File: config.mk
export PLATFORM = asap7
export DESIGN_NAME = gray_bcd_converter
export DESIGN_NICKNAME = d
export VERILOG_FILES = /design/src/rtl/gray_bcd_pkg.sv /design/src/rtl/gray_bcd_converter_adjust.sv /design/src/rtl/gray_bcd_converter.sv
export SDC_FILE = /design/constraint.sdc
export NUM_CORES = 1
export LEC_CHECK = 0
export ABC_AREA = 1
export BUFFER_PORTS_ARGS = -buffer_cell BUFx4_ASAP7_75t_R
export CORE_ASPECT_RATIO = 1.25
export CORE_MARGIN = 1
export CORE_UTILIZATION = 41
export CORNER = TC
export CTS_CLUSTER_SIZE = 12
export DETAILED_ROUTE_END_ITERATION = 16
export PLACE_DENSITY = 0.59
export SYNTH_ARGS = -nofsm -noshare
export SYNTH_HDL_FRONTEND = slang
export SYNTH_SLANG_ARGS = --single-unit
File: constraint.sdc
# times in ps, capacitances in fF
create_clock -name clk -period 380 [get_ports clk]
set_input_delay 76 -clock clk [delete_from_list [all_inputs] [get_ports clk]]
set_output_delay 76 -clock clk [all_outputs]
set_load 10 [all_outputs]
File: src/rtl/gray_bcd_pkg.sv
// Shared types and constants for the Gray/binary to BCD converter.
// Holds the FSM state encoding and the double-dabble adjust constant.
package gray_bcd_pkg;

    typedef enum logic [1:0] {
        IDLE = 2'd0,
        CONV = 2'd1,
        DONE = 2'd2
    } state_t;

    localparam logic [3:0] BCD_ADJ = 4'd3;

endpackage

File: src/rtl/gray_bcd_converter_adjust.sv
// One double-dabble nibble correction: add 3 when the digit is 5 or more,
// so the following left shift carries correctly into the next digit.
module bcd_adjust_nibble
    import gray_bcd_pkg::*;
(
    input  logic [3:0] nib_in,
    output logic [3:0] nib_out
);

    always_comb begin
        nib_out = nib_in;
        if (nib_in >= 4'd5) begin
            nib_out = nib_in + BCD_ADJ;
        end
    end

endmodule

File: src/rtl/gray_bcd_converter.sv
// Sequential Gray/binary to BCD converter using one double-dabble step
// per clock; the digit outputs only change when a conversion completes.
module gray_bcd_converter
    import gray_bcd_pkg::*;
#(
    parameter int WIDTH = 4
) (
    input  logic             clk,
    input  logic             rst_n,
    input  logic             start,
    input  logic             mode,
    input  logic [WIDTH-1:0] code_in,
    output logic             busy,
    output logic             valid,
    output logic [3:0]       bcd_units,
    output logic [3:0]       bcd_tens,
    output logic [3:0]       bcd_hundreds
);

    localparam int REG_W = 12 + WIDTH;

    state_t           state_q, state_d;
    logic [3:0]       cnt_q, cnt_d;
    logic [REG_W-1:0] work_q, work_d;
    logic [3:0]       units_q, units_d;
    logic [3:0]       tens_q, tens_d;
    logic [3:0]       hund_q, hund_d;

    logic [WIDTH-1:0] gray_bin;
    logic [WIDTH-1:0] bin_in;
    logic             acc;
    logic [11:0]      bcd_adj;
    logic [REG_W-1:0] shifted;

    // Gray decode: each binary bit is the running XOR from the MSB down.
    always_comb begin
        acc      = 1'b0;
        gray_bin = '0;
        for (int i = WIDTH - 1; i >= 0; i--) begin
            acc         = acc ^ code_in[i];
            gray_bin[i] = acc;
        end
        bin_in = mode ? gray_bin : code_in;
    end

    for (genvar g = 0; g < 3; g++) begin : g_adj
        bcd_adjust_nibble u_adj (
            .nib_in  (work_q[WIDTH+4*g +: 4]),
            .nib_out (bcd_adj[4*g +: 4])
        );
    end

    assign shifted = {bcd_adj, work_q[WIDTH-1:0]} << 1;

    always_comb begin
        state_d = state_q;
        cnt_d   = cnt_q;
        work_d  = work_q;
        units_d = units_q;
        tens_d  = tens_q;
        hund_d  = hund_q;
        unique case (state_q)
            IDLE: begin
                if (start) begin
                    state_d = CONV;
                    cnt_d   = 4'd0;
                    work_d  = {12'd0, bin_in};
                end
            end
            CONV: begin
                work_d = shifted;
                cnt_d  = cnt_q + 4'd1;
                if (cnt_q == 4'(WIDTH - 1)) begin
                    state_d = DONE;
                    units_d = shifted[WIDTH +: 4];
                    tens_d  = shifted[WIDTH+4 +: 4];
                    hund_d  = (WIDTH >= 7) ? shifted[WIDTH+8 +: 4] : 4'd0;
                end
            end
            DONE: begin
                state_d = IDLE;
            end
            default: begin
                state_d = IDLE;
            end
        endcase
    end

    always_ff @(posedge clk or negedge rst_n) begin
        if (!rst_n) begin
            state_q <= IDLE;
            cnt_q   <= 4'd0;
            work_q  <= '0;
            units_q <= 4'd0;
            tens_q  <= 4'd0;
            hund_q  <= 4'd0;
        end else begin
            state_q <= state_d;
            cnt_q   <= cnt_d;
            work_q  <= work_d;
            units_q <= units_d;
            tens_q  <= tens_d;
            hund_q  <= hund_d;
        end
    end

    assign busy         = (state_q != IDLE);
    assign valid        = (state_q == DONE);
    assign bcd_units    = units_q;
    assign bcd_tens     = tens_q;
    assign bcd_hundreds = hund_q;

endmodule
**Word-level counts from Yosys, hierarchy flattened**

Cells that the tools add are included.

- Add/sub/neg operators: 4
- Multipliers: 0
- Div/mod/pow operators: 0
- Order comparisons: 3
- Eq/ne operators: 5
- Shift-type cells: 0
- Multiplexer cells: 11
- Bitwise logic cells: 3
- Reductions and logical operators: 6

Operator list:

| kind | count |
|---|---|
| one-hot mux 16 bit (2 select lines) | 1 |
| two-way mux 16 bit | 1 |
| >= comparator 4 x 3 -> 1 bit, second input constant | 3 |
| two-way mux 4 bit | 3 |
| adder 4 x 2 -> 4 bit, second input constant | 2 |
| one-hot mux 4 bit (2 select lines) | 1 |
| two-way mux 3 bit | 2 |
| AND reduction 2 bit | 3 |
| adder 4 x 1 -> 4 bit, second input constant | 1 |
| equality test 4 x 2 -> 1 bit, second input constant | 1 |
| two-way mux 2 bit | 2 |
| != test 2 bit, second input constant | 2 |
| one-hot mux 2 bit (2 select lines) | 1 |
| nonzero test 2 bit | 2 |
| adder 3 x 2 -> 3 bit, second input constant | 1 |
| bitwise XOR 1 bit | 3 |
| equality test 2 x 1 -> 1 bit, second input constant | 1 |
| equality test 2 bit, second input constant | 1 |
| zero test 2 bit | 1 |

- Register bits: 30
- Bits in latches: 0
- Bits in writable memories: 0
- Bits in read-only memories: 0
- Bits of input ports: 8
- Memories: 0

**Longest topological paths before layout**

Gate-level depths: netlist of run 1.

- Word-level depth: 6
- Mapped depth: 7
- Mapped depth without buffers: 7

**Cells and area by module**

A second synthesis of run 1 with hierarchy kept.

- Cell total of the unflattened synthesis: 163
- Area, all modules: 22.409 µm²

Modules (own cells, without submodules):

| module | times used | cells each | area an instance (µm²) | seq. area each (µm²) |
|---|---|---|---|---|
| gray_bcd_converter | 1 | 133 | 19.173 | 9.856 |
| bcd_adjust_nibble | 2 | 15 | 1.618 | 0.000 |

**Worst setup path after synthesis of run 1**

Ideal clock, no wire load.

- Kind: register to register
- From: reg cnt_q[0]
- To: reg tens_q[2], in the netlist bcd_tens[2]
- Library setup time: 23.3 ps
- Arrival: 211.7 ps
- Required time: 356.7 ps
- Path slack: 145.0 ps
- Stages on the path, launching flop included: 8
- Clock period less this slack: 235.0 ps
- Cell sequence: DFFASRHQNx1 NOR2x2 NAND2x2 NOR2x2 NAND2x2 BUFx12f NAND2x1 NAND2x1

- Word-level cells in the longest chain between the ends: 2

Ends and longest elaborated chain:

| item | RTL line | RTL |
|---|---|---|
| from (decl) | gray_bcd_converter.sv:23 | `logic [3:0] cnt_q, cnt_d;` |
| from (signal assigned) | gray_bcd_converter.sv:99 | `cnt_q <= cnt_d;` |
| equality test 4 x 2 -> 1 bit | gray_bcd_converter.sv:73 | `if (cnt_q == 4'(WIDTH - 1)) begin` |
| AND reduction 2 bit (no line) | - |  |
| to (signal assigned) | gray_bcd_converter.sv:102 | `tens_q <= tens_d;` |
| to (decl) | gray_bcd_converter.sv:26 | `logic [3:0] tens_q, tens_d;` |

Every way passes these cells.
A chain may end at the register's enable or synchronous reset.

**Worst setup path after layout of run 1**

- From: reg state_q[1]
- To: reg tens_q[0], in the netlist bcd_tens[0]

- Word-level cells in the longest chain between the ends: 2

Ends and longest elaborated chain:

| item | RTL line | RTL |
|---|---|---|
| from (decl) | gray_bcd_converter.sv:22 | `state_t state_q, state_d;` |
| from (signal assigned) | gray_bcd_converter.sv:98 | `state_q <= state_d;` |
| equality test 2 x 1 -> 1 bit | gray_bcd_converter.sv:62 | `unique case (state_q)` |
| AND reduction 2 bit (no line) | - |  |

Every way passes these cells.

==> metrics.md, run 1 <==
| Metric | Value |
|---|---|
| Clock share of power | 7.2% |
| Synth Flop Type | DFFASRHQNx1 |
| Crit path max-delay family | simple AND/OR/NAND/NOR gates |
| Crit path largest cell delay | 78 ps |
| Mapped Area | 21.7 sq um |
| Sequential-to-total area share from yosys stat | 45.5% |
| CP max stage cell | DFFASRHQNx1 |
| Fraction of layout cells with a size suffix above 1 | 22.3% |
| Fin crit period | 293 ps |
| FF-to-FF End | bcd_tens[0] |
| Final setup violating endpoints | 0 |
| Die H | 10.1 microns |
| Clock buffer depth | 2 |
| Hpwl dp | 273 microns |
| Run status | complete, no violations |
| VDD IR-drop max | 2470 uV |
| Gate power share | 61.0% |
| CTS tree | built |
| Hold Path Class | in2async |
| Vias in the first global route | 1335 |
| N_diodes | 0 |
| Slew HR | 61.2% |
| Initial Util | 43.1% |
| Switching share of total power | 49.6% |
| Crit end category | register |
| Ports | 22 |
| Final setup margin | 86.5 ps |
| Vias per Instance | 5.43 |
| Post-synthesis cell count | 155 |
| Reg2reg path depth | 5 |
| Synth Warn # | 1 |
| Post-CTS Setup Inserts | 0 |
| Sequential share of power | 31.9% |
| Synth cell types | 29 |
| Clock-pin slew on the worst setup and hold paths | 49 ps |
| Clock root cell | BUFx2 |
| GRT overflow | 0 |
| Die ar. | 86.1 sq um |
| WP buf/inv | 1 |
| Fmax | 3410 MHz |
| #FFs+latches synth | 26 |
| Via count | 1384 |
| Final ANT Viol Nets | 0 |
| Final Hold Vio Count | 0 |
| Final non-filler cell total | 255 |
| GPL Wtd Cong | 0.520 |
| Worst Path Required | 419 ps |
| Max-cap violations | 0 |
| Lkg Pwr | 15.4 nW |
| Power Internal | 0.248 mW |
| Crit path DAT | 333 ps |
| Area Growth Syn to Fin | 19.5% |
| Fraction of registers with async set/reset | 100% |
| Total Routing Usage GR | 5.47% |
| IO Port Bufs | 17 |
| Critical path class | reg2reg |
| Startpoint Class | register |
| Setup TNS | 0 ps |
| Power, Total | 0.492 mW |
| CTS Hold Buffers Added | 0 |
| Initial DRC Count | 38 |
| TritonRoute pass-1 iters | 3 |
| Largest net degree at the start of global routing | 27 |
| Post-route DRC violation count | 0 |
| Core area | 50.3 sq um |
| Worst-Skew Late Latency | 52 ps |
| Clock Sinks | 26 |
| Flop-to-flop setup slack | 87 ps |
| Unrepaired setup endpoints after global routing | false |
| H-tree Lvls | 1 |
| Dpl cells | 251 |
| Pre-CTS setup slack | 88.4 ps |
| Die Wd | 8.50 microns |
| Critical-path cell list | INVx1 > NOR2x1 > NAND2x2 > AND2x2 > AO21x1 |
| Slew @ Worst Pin | 124 ps |
| R2r startpoint | state_q[1] |
| PwrDens | 19000 nW/um^2 |
| Final slew viol count | 0 |
| Worst Hold Margin | 22.3 ps |
| Nets | 206 |
| Final wirelength | 354 microns |
| Fillers | 282 |
| Avg Synthesized Cell Area | 0.140 sq um |
| Commonest cells after routing, fill and taps aside | 26 x DFFASRHQNx1, 26 x TIEHIx1, 24 x INVx1, 20 x NAND2x1, 17 x BUFx4 |
| CP max FO | 14 |
| Post_cts resized | 0 |
| Sw Pwr | 0.244 mW |
| Global-route wire length before repair | 586 microns |
| Period utilization | 77.2% |
| # rows | 29 |
| Num CTS Buffers | 3 |
| Final setup skew | 6.25 ps |
| DR WL/cell | 1.39 microns |
[registers in the layout (all words and copies together) (netlist names)]
| register | cells |
|---|---|
| bcd_tens | 4 |
| bcd_units | 4 |
| cnt_q | 4 |
| state_q | 2 |
| work_q | 12 |
[metal layers]
metal	wire (microns)	vias up	track usage, %
M5	5	0	1.58
M4	30	5	1.85
M3	190	49	12.1
M6	0	0	0
M1	-	540	-
M2	128	790	10.9
M7	0	-	0
[Yosys cell counts, types with 2 or more instances]
master / count / area [sq um]
OAI21x1: 12 / 1.40
AO32x1: 2 / 0.233
NAND2x1: 20 / 1.75
BUFx2: 5 / 0.365
INVx1: 24 / 1.05
OA21x2: 4 / 0.408
AO21x1: 14 / 1.22
NOR2x1: 11 / 0.962
AOI21x1: 3 / 0.350
OR3x1: 2 / 0.175
OAI22x1: 5 / 0.729
INVx2: 2 / 0.117
NOR2x2: 2 / 0.292
XOR2x2: 4 / 0.642
DFFASRHQNx1: 26 / 9.86
NAND2x2: 2 / 0.292
AND2x2: 5 / 0.437
[power groups by stage]
stage          Combinational (mW)  Clock [mW]  Sequential, mW
2_1_floorplan               0.262           0           0.157
3_3_place_gp                0.299           0           0.160
3_5_place_dp                0.302           0           0.160
4_1_cts                     0.303      0.0359           0.157
5_1_grt                     0.313      0.0381           0.159
6_report                    0.300      0.0352           0.157
[how the worst max path moves through the flow]
stage,depth (start not counted),end,slack [ps],start
final,5,bcd_tens[0],87,state_q[1]
after global routing,5,bcd_tens[0],74,state_q[1]
after CTS,5,bcd_tens[0],85,state_q[1]
after detailed placement,6,cnt_q[3],88,state_q[1]
after global placement,5,bcd_tens[0],98,state_q[1]
after floorplan,7,bcd_tens[2],145,cnt_q[0]
[worst reg2reg max path, stage by stage, from the launching register on]
cell	delay [ps]
DFFASRHQNx1	78
INVx1	25
NOR2x1	56
NAND2x2	71
AND2x2	37
AO21x1	15
[layout make-up]
cell class | instances | area [sq um] | area share, %
timing repair buffer | 17 | 1.74 | 6.70
clock buffer | 3 | 0.219 | 0.845
tap | 58 | 1.69 | 6.53
sequential | 26 | 9.86 | 38.1
inverter | 27 | 1.24 | 4.79
multi-input combinational | 93 | 9.77 | 37.7
tie | 30 | 1.31 | 5.07
clock inverter | 1 | 0.0729 | 0.282
[kinds of logic after synthesis]
logic type / synth area share (%)
simple gates: 19.6
compound gates: 21.8
buf+inv: 9.02
flops: 45.5
xor+xnor: 3.70
other cells: 0.404
[metrics by stage]
| step | area, sq um | util, % |
|---|---|---|
| 2_1_floorplan | 22.9 | - |
| 3_3_place_gp | 25.6 | 50.9 |
| 3_5_place_dp | 25.6 | 50.9 |
| 4_1_cts | 25.9 | 51.5 |
| 5_1_grt | 25.9 | 51.5 |
| 6_report | 25.9 | 51.5 |
No activity file was read; power rests on OpenSTA's default activity.
==> run 2, diff against run 1 <==
==> constraint.sdc (replaced) <==
# times in ps, capacitances in fF
create_clock -name clk -period 280 [get_ports clk]
set_input_delay 56 -clock clk [delete_from_list [all_inputs] [get_ports clk]]
set_output_delay 56 -clock clk [all_outputs]
set_load 10 [all_outputs]
==> metrics.md, run 2 (synthesized netlist as in run 1, its figures left out) <==
| Metric | Value |
|---|---|
| Pre-CTS setup slack | 20.4 ps (-68.0 ps) |
| Commonest cells after routing, fill and taps aside | 26 x DFFASRHQNx1, 26 x TIEHIx1, 24 x INVx1, 20 x NAND2x1, 17 x BUFx4 |
| FF-to-FF End | cnt_q[3] |
| Ports | 22 (unchanged) |
| Die ar. | 86.1 sq um (unchanged) |
| Dpl cells | 254 (+1.2%) |
| CP max stage cell | DFFASRHQNx1 |
| Sequential standard cell area | 9.86 sq um (unchanged) |
| CTS Hold Buffers Added | 0 (unchanged) |
| Fillers | 272 (-3.5%) |
| Sequential share of power | 31.5% (-0.4 points) |
| GPL Wtd Cong | 0.496 (-4.7%) |
| Final wirelength | 348 microns (-1.7%) |
| Hold Path Class | in2async |
| Clock-pin slew on the worst setup and hold paths | 47 ps (-3 ps) |
| Area Growth Syn to Fin | 20.7% |
| Fraction of layout cells with a size suffix above 1 | 23.5% (+1.2 points) |
| R2r startpoint | state_q[1] |
| Initial Util | 43.1% (unchanged) |
| Gate power share | 61.6% (+0.6 points) |
| Largest register by flop count | work_q |
| Post-CTS Setup Inserts | 0 (unchanged) |
| Global-route wire length before repair | 614 microns (+4.8%) |
| Initial DRC Count | 33 (-13%) |
| Max-cap violations | 0 (unchanged) |
| DR WL/cell | 1.35 microns (-2.8%) |
| Final setup violating endpoints | 0 (unchanged) |
| Period utilization | 96.4% |
| Critical path class | reg2out |
| N_diodes | 0 (unchanged) |
| Final Hold Vio Count | 0 (unchanged) |
| Num CTS Buffers | 3 (unchanged) |
| GRT overflow | 0 (unchanged) |
| WL M2 | 137 microns (+7.0%) |
| TritonRoute pass-1 iters | 2 (-1) |
| Final non-filler cell total | 258 (+1.2%) |
| Worst-Skew Late Latency | 51 ps (-2 ps) |
| CTS tree | built |
| Critical-path cell list | INVx1 > NOR2x1 > BUFx4 |
| Fin crit period | 270 ps |
| H-tree Lvls | 1 (unchanged) |
| Die H | 10.1 microns (unchanged) |
| Worst Path Required | 224 ps (-195 ps) |
| Slew HR | 75.0% (+14 points) |
| Hpwl dp | 277 microns (+1.5%) |
| Unrepaired setup endpoints after global routing | false |
| Largest net degree at the start of global routing | 27 (unchanged) |
| Via count | 1359 (-1.8%) |
| # rows | 29 (unchanged) |
| Run status | complete, no violations |
| Worst Hold Margin | 4.20 ps (-18.1 ps) |
| Lkg Pwr | 15.8 nW (+2.8%) |
| CP max FO | 4 (-10) |
| IO Port Bufs | 17 (unchanged) |
| VDD IR-drop max | 5100 uV (+110%) |
| Worst Setup SP | state_q[0] |
| Switching share of total power | 49.2% (-0.46 points) |
| Final ANT Viol Nets | 0 (unchanged) |
| Largest register FFs | 12 (unchanged) |
| Area occupied by multi-input gates | 9.77 sq um (unchanged) |
| Core area | 50.3 sq um (unchanged) |
| Crit path largest cell delay | 81 ps (+3 ps) |
| Flop-to-flop setup slack | 19 ps (-68 ps) |
| Clock root cell | BUFx2 |
| Power, Total | 0.674 mW (+37%) |
| Reg2reg path depth | 6 (+1) |
| Clock buffer depth | 2 (unchanged) |
| Final setup margin | 10.0 ps (-76.5 ps) |
| Vias in the first global route | 1388 (+4.0%) |
| Final setup skew | 4.91 ps (-1.34 ps) |
| Startpoint Class | register |
| Sw Pwr | 0.331 mW (+36%) |
| M4 wire length | 25 microns (-17%) |
| Clock share of power | 6.9% (-0.3 points) |
| Crit end category | output pin |
| Die Wd | 8.50 microns (unchanged) |
| Post_cts resized | 0 (unchanged) |
| M3 WL post-DR | 178 microns (-6.3%) |
| Setup TNS | 0 ps (unchanged) |
| Fmax | 3700 MHz |
| Nets | 209 (+1.5%) |
| Crit path DAT | 214 ps (-119 ps) |
| Post-route DRC violation count | 0 (unchanged) |
| Slew @ Worst Pin | 79.9 ps (-44.3 ps) |
| Vias per Instance | 5.27 (-2.9%) |
| Total Routing Usage GR | 5.68% (+0.21 points) |
| Clock Sinks | 26 (unchanged) |
| PwrDens | 25800 nW/um^2 (+36%) |
| Final slew viol count | 0 (unchanged) |
| Power Internal | 0.342 mW (+38%) |
## run 2: cell count changes in the layout (fill, tap and decap cells not counted)
cell	delta
BUFx3	+3
## run 2: how the worst max path moves through the flow
| stage | endpoint | slack (ps) | cells past startpoint |
|---|---|---|---|
| 2_1_floorplan | bcd_tens[2] | 45 | 7 |
| 3_3_place_gp | cnt_q[3] | 25 | 6 |
| 3_5_place_dp | cnt_q[3] | 20 | 6 |
| 4_1_cts | valid | 8 | 3 |
| 5_1_grt | valid | 2 | 3 |
| 6_report | valid | 10 | 3 |
## run 2: metrics by stage
step | utilization (%) | cell area (sq um)
after CTS | 52.0 | 26.2
after detailed placement | 51.4 | 25.9
after floorplan | - | 22.9
final | 52.0 | 26.2
after global routing | 52.0 | 26.2
after global placement | 51.4 | 25.9
## run 2: area by class of cell
type / count / share of cell area (%)
tie: 30 / 5.02
tap: 58 / 6.47
clock buffer: 3 / 0.836
inverter: 27 / 4.74
multi-input combinational: 93 / 37.3
clock inverter: 1 / 0.279
timing repair buffer: 20 / 7.64
sequential: 26 / 37.7
## run 2: per-layer routing
metal / track usage (%) / part of all wire (%) / vias up
M1: - / - / 546
M2: 11.9 / 39 / 757
M5: 1.42 / 1.7 / 0
M4: 1.90 / 7.2 / 9
M6: 0 / 0 / 0
M7: 0 / 0 / -
M3: 12.3 / 51 / 47
## run 2: power by group through the flow
stage / clock (mW) / sequential, mW / combinational, mW
finish: 0.0468 / 0.212 / 0.415
global route: 0.0508 / 0.215 / 0.436
CTS: 0.0483 / 0.213 / 0.418
detailed placement: 0 / 0.217 / 0.417
global placement: 0 / 0.217 / 0.412
floorplan: 0 / 0.213 / 0.356
## run 2: worst max-delay path, delay by kind of cell, from the launching register on
family,cells,cell delay [ps]
DFF,1,81
buffers and inverters,2,67
and+or+nand+nor,1,14
==> run 3, diff against run 2 <==
--- a/config.mk
+++ b/config.mk
@@ -13,7 +13,7 @@
 export CORNER = TC
 export CTS_CLUSTER_SIZE = 12
 export DETAILED_ROUTE_END_ITERATION = 16
-export PLACE_DENSITY = 0.59
+export PLACE_DENSITY = 0.61
 export SYNTH_ARGS = -nofsm -noshare
 export SYNTH_HDL_FRONTEND = slang
 export SYNTH_SLANG_ARGS = --single-unit
==> constraint.sdc (replaced) <==
# times in ps, capacitances in fF
create_clock -name clk -period 220 [get_ports clk]
set_input_delay 44 -clock clk [delete_from_list [all_inputs] [get_ports clk]]
set_output_delay 44 -clock clk [all_outputs]
set_load 10 [all_outputs]
==> metrics.md, run 3 (synthesized netlist as in run 1, its figures left out) <==
| Metric | Value |
|---|---|
| Final ANT Viol Nets | 0 (unchanged) |
| Hpwl dp | 298 microns (+7.6%) |
| Vias in the first global route | 1458 (+5.0%) |
| Reg2reg path depth | 7 (+1) |
| Clock buffer depth | 2 (unchanged) |
| CP max FO | 2 (-2) |
| Startpoint Class | register |
| Fillers | 300 (+10%) |
| Clock Sinks | 26 (unchanged) |
| Dpl cells | 266 (+4.7%) |
| Clock share of power | 6.3% (-0.6 points) |
| WP buf/inv | 3 (+1) |
| PwrDens | 33500 nW/um^2 (+30%) |
| Nets | 229 (+9.6%) |
| Fmax | 4200 MHz |
| Die Wd | 8.50 microns (unchanged) |
| Critical path class | reg2out |
| Post-route DRC violation count | 0 (unchanged) |
| CP max stage cell | DFFASRHQNx1 |
| Final setup skew | 5.03 ps (+0.124 ps) |
| Fin crit period | 238 ps |
| FF-to-FF End | bcd_units[2] |
| Vias per Instance | 5.28 (+0.32%) |
| Area occupied by multi-input gates | 9.84 sq um (+0.75%) |
| Final setup margin | -18.3 ps (-28.4 ps) |
| Lkg Pwr | 19.3 nW (+22%) |
| Hold Path Class | in2async |
| N_diodes | 0 (unchanged) |
| Grt M4 use | 1.50% (-0.40 points) |
| GR Layer Usage M3 | 13.6% (+1.3 points) |
| Sequential standard cell area | 9.86 sq um (unchanged) |
| IO Port Bufs | 17 (unchanged) |
| Slew @ Worst Pin | 66.7 ps (-13.2 ps) |
| Initial Util | 43.1% (unchanged) |
| Power Internal | 0.504 mW (+47%) |
| Unrepaired setup endpoints after global routing | true |
| Slew HR | 79.1% (+4.1 points) |
| Sequential share of power | 26.9% (-4.6 points) |
| Crit path largest cell delay | 71 ps (-10 ps) |
| Die ar. | 86.1 sq um (unchanged) |
| Ports | 22 (unchanged) |
| Clock-pin slew on the worst setup and hold paths | 46 ps (about the same) |
| Violated checks | setup timing |
| Switching share of total power | 46.9% (-2.3 points) |
| Worst-Skew Late Latency | 52 ps (about the same) |
| Final non-filler cell total | 278 (+7.8%) |
| Worst Setup SP | state_q[0] |
| Largest register FFs | 12 (unchanged) |
| Sw Pwr | 0.445 mW (+34%) |
| Gate power share | 66.8% (+5.2 points) |
| Crit path max-delay family | flip-flops |
| Placed Area | 27.0 sq um (+4.5%) |
| Total Routing Usage GR | 5.95% (+0.27 points) |
| TritonRoute pass-1 iters | 2 (unchanged) |
| Period utilization | 108% |
| Worst Path Required | 176 ps (-48 ps) |
| Largest register by flop count | work_q |
| H-tree Lvls | 1 (unchanged) |
| Final Cell Area | 28.3 sq um (+8.3%) |
| Final slew viol count | 0 (unchanged) |
| Largest net degree at the start of global routing | 27 (unchanged) |
| Via count | 1469 (+8.1%) |
| GR Util M2 | 11.6% (-0.23 points) |
| Core area | 50.3 sq um (unchanged) |
| VDD IR-drop max | 5260 uV (+3.1%) |
| Worst Hold Margin | 8.05 ps (+3.85 ps) |
| Max-cap violations | 0 (unchanged) |
| # rows | 29 (unchanged) |
| Setup TNS | -33.1 ps (-33.1 ps) |
| Die H | 10.1 microns (unchanged) |
| Num CTS Buffers | 3 (unchanged) |
| Final wirelength | 374 microns (+7.5%) |
| Power, Total | 0.950 mW (+41%) |
| Final setup violating endpoints | 2 (+2) |
| Clock root cell | BUFx2 |
| Flop-to-flop setup slack | 8 ps (-11 ps) |
| Fraction of layout cells with a size suffix above 1 | 31.8% (+8.3 points) |
| Global route hottest layer | M3 |
| CTS tree | built |
| Area Growth Syn to Fin | 30.8% |
| GPL Wtd Cong | 0.478 (-3.7%) |
| GRT overflow | 0 (unchanged) |
| Critical-path cell list | BUFx3 > INVx3 > NOR2x1 > BUFx6f |
| Crit path depth | 4 (+1) |
| R2r startpoint | cnt_q[0] |
| DR WL/cell | 1.35 microns (-0.26%) |
| Final Hold Vio Count | 0 (unchanged) |
| Commonest cells after routing, fill and taps aside | 26 x DFFASRHQNx1, 26 x TIEHIx1, 23 x INVx1, 20 x NAND2x1, 19 x BUFx3 |
| Crit path DAT | 194 ps (-20 ps) |
| Crit end category | output pin |
| Initial DRC Count | 15 (-55%) |
| Run status | complete, but fails checks |
| Worst Setup EP | valid |
| Global-route wire length before repair | 634 microns (+3.3%) |
-- run 3: changes by cell type in the layout (fill, tap and decap cells not counted) --
cell and delta:
AO21x1 -1, AO21x2 +1, BUFx2 +1, BUFx3 +16
BUFx4 -7, BUFx4f +5, BUFx6f +5, INVx1 -1
INVx3 +1, NOR2x1 -1, NOR2x2 +1
-- run 3: how the worst min path moves through the flow --
stage	cells after the start	slack, ps	endpoint	startpoint
2_1_floorplan	0	23	bcd_tens[0]	rst_n
3_3_place_gp	1	58	work_q[1]	work_q[1]
3_5_place_dp	1	57	work_q[1]	work_q[1]
4_1_cts	2	9	work_q[10]	rst_n
5_1_grt	2	9	work_q[10]	rst_n
6_report	2	8	work_q[10]	rst_n
-- run 3: metal layers --
metal,wire (microns),vias to the layer above
M5,10,0
M2,127,797
M1,-,586
M3,209,73
M7,0,-
M6,0,0
M4,27,13
-- run 3: stage by stage --
step	worst slack (ps)	utilization, %
6_report	-18.3	56.3
5_1_grt	-22.1	56.3
4_1_cts	-17.6	55.6
3_5_place_dp	2.29	53.7
3_3_place_gp	2.11	53.7
2_1_floorplan	-11.6	-
-- run 3: repair_timing --
item,4_1_cts,5_1_grt
setup buffers,4,3
pin swaps,0,3
gates resized for setup,8,5
endpoints found under the hold margin,26,0
gates cloned,0,0
setup endpoints to repair,6,15
hold buffers,1,0
-- run 3: cell type report --
class                           instances  share of cell area, %
Tie cell                               30                   4.63
Multi-Input combinational cell         93                   34.7
Inverter                               27                   4.48
Tap cell                               58                   5.97
Sequential cell                        26                   34.8
Timing Repair Buffer                   40                   14.4
Clock inverter                          1                  0.257
Clock buffer                            3                  0.772
-- run 3: power by group through the flow --
stage	combinational, mW	sequential [mW]	clock (mW)
5_1_grt	0.664	0.259	0.0649
4_1_cts	0.625	0.256	0.0614
6_report	0.634	0.255	0.0602
2_1_floorplan	0.453	0.271	0
3_5_place_dp	0.594	0.262	0
3_3_place_gp	0.588	0.262	0
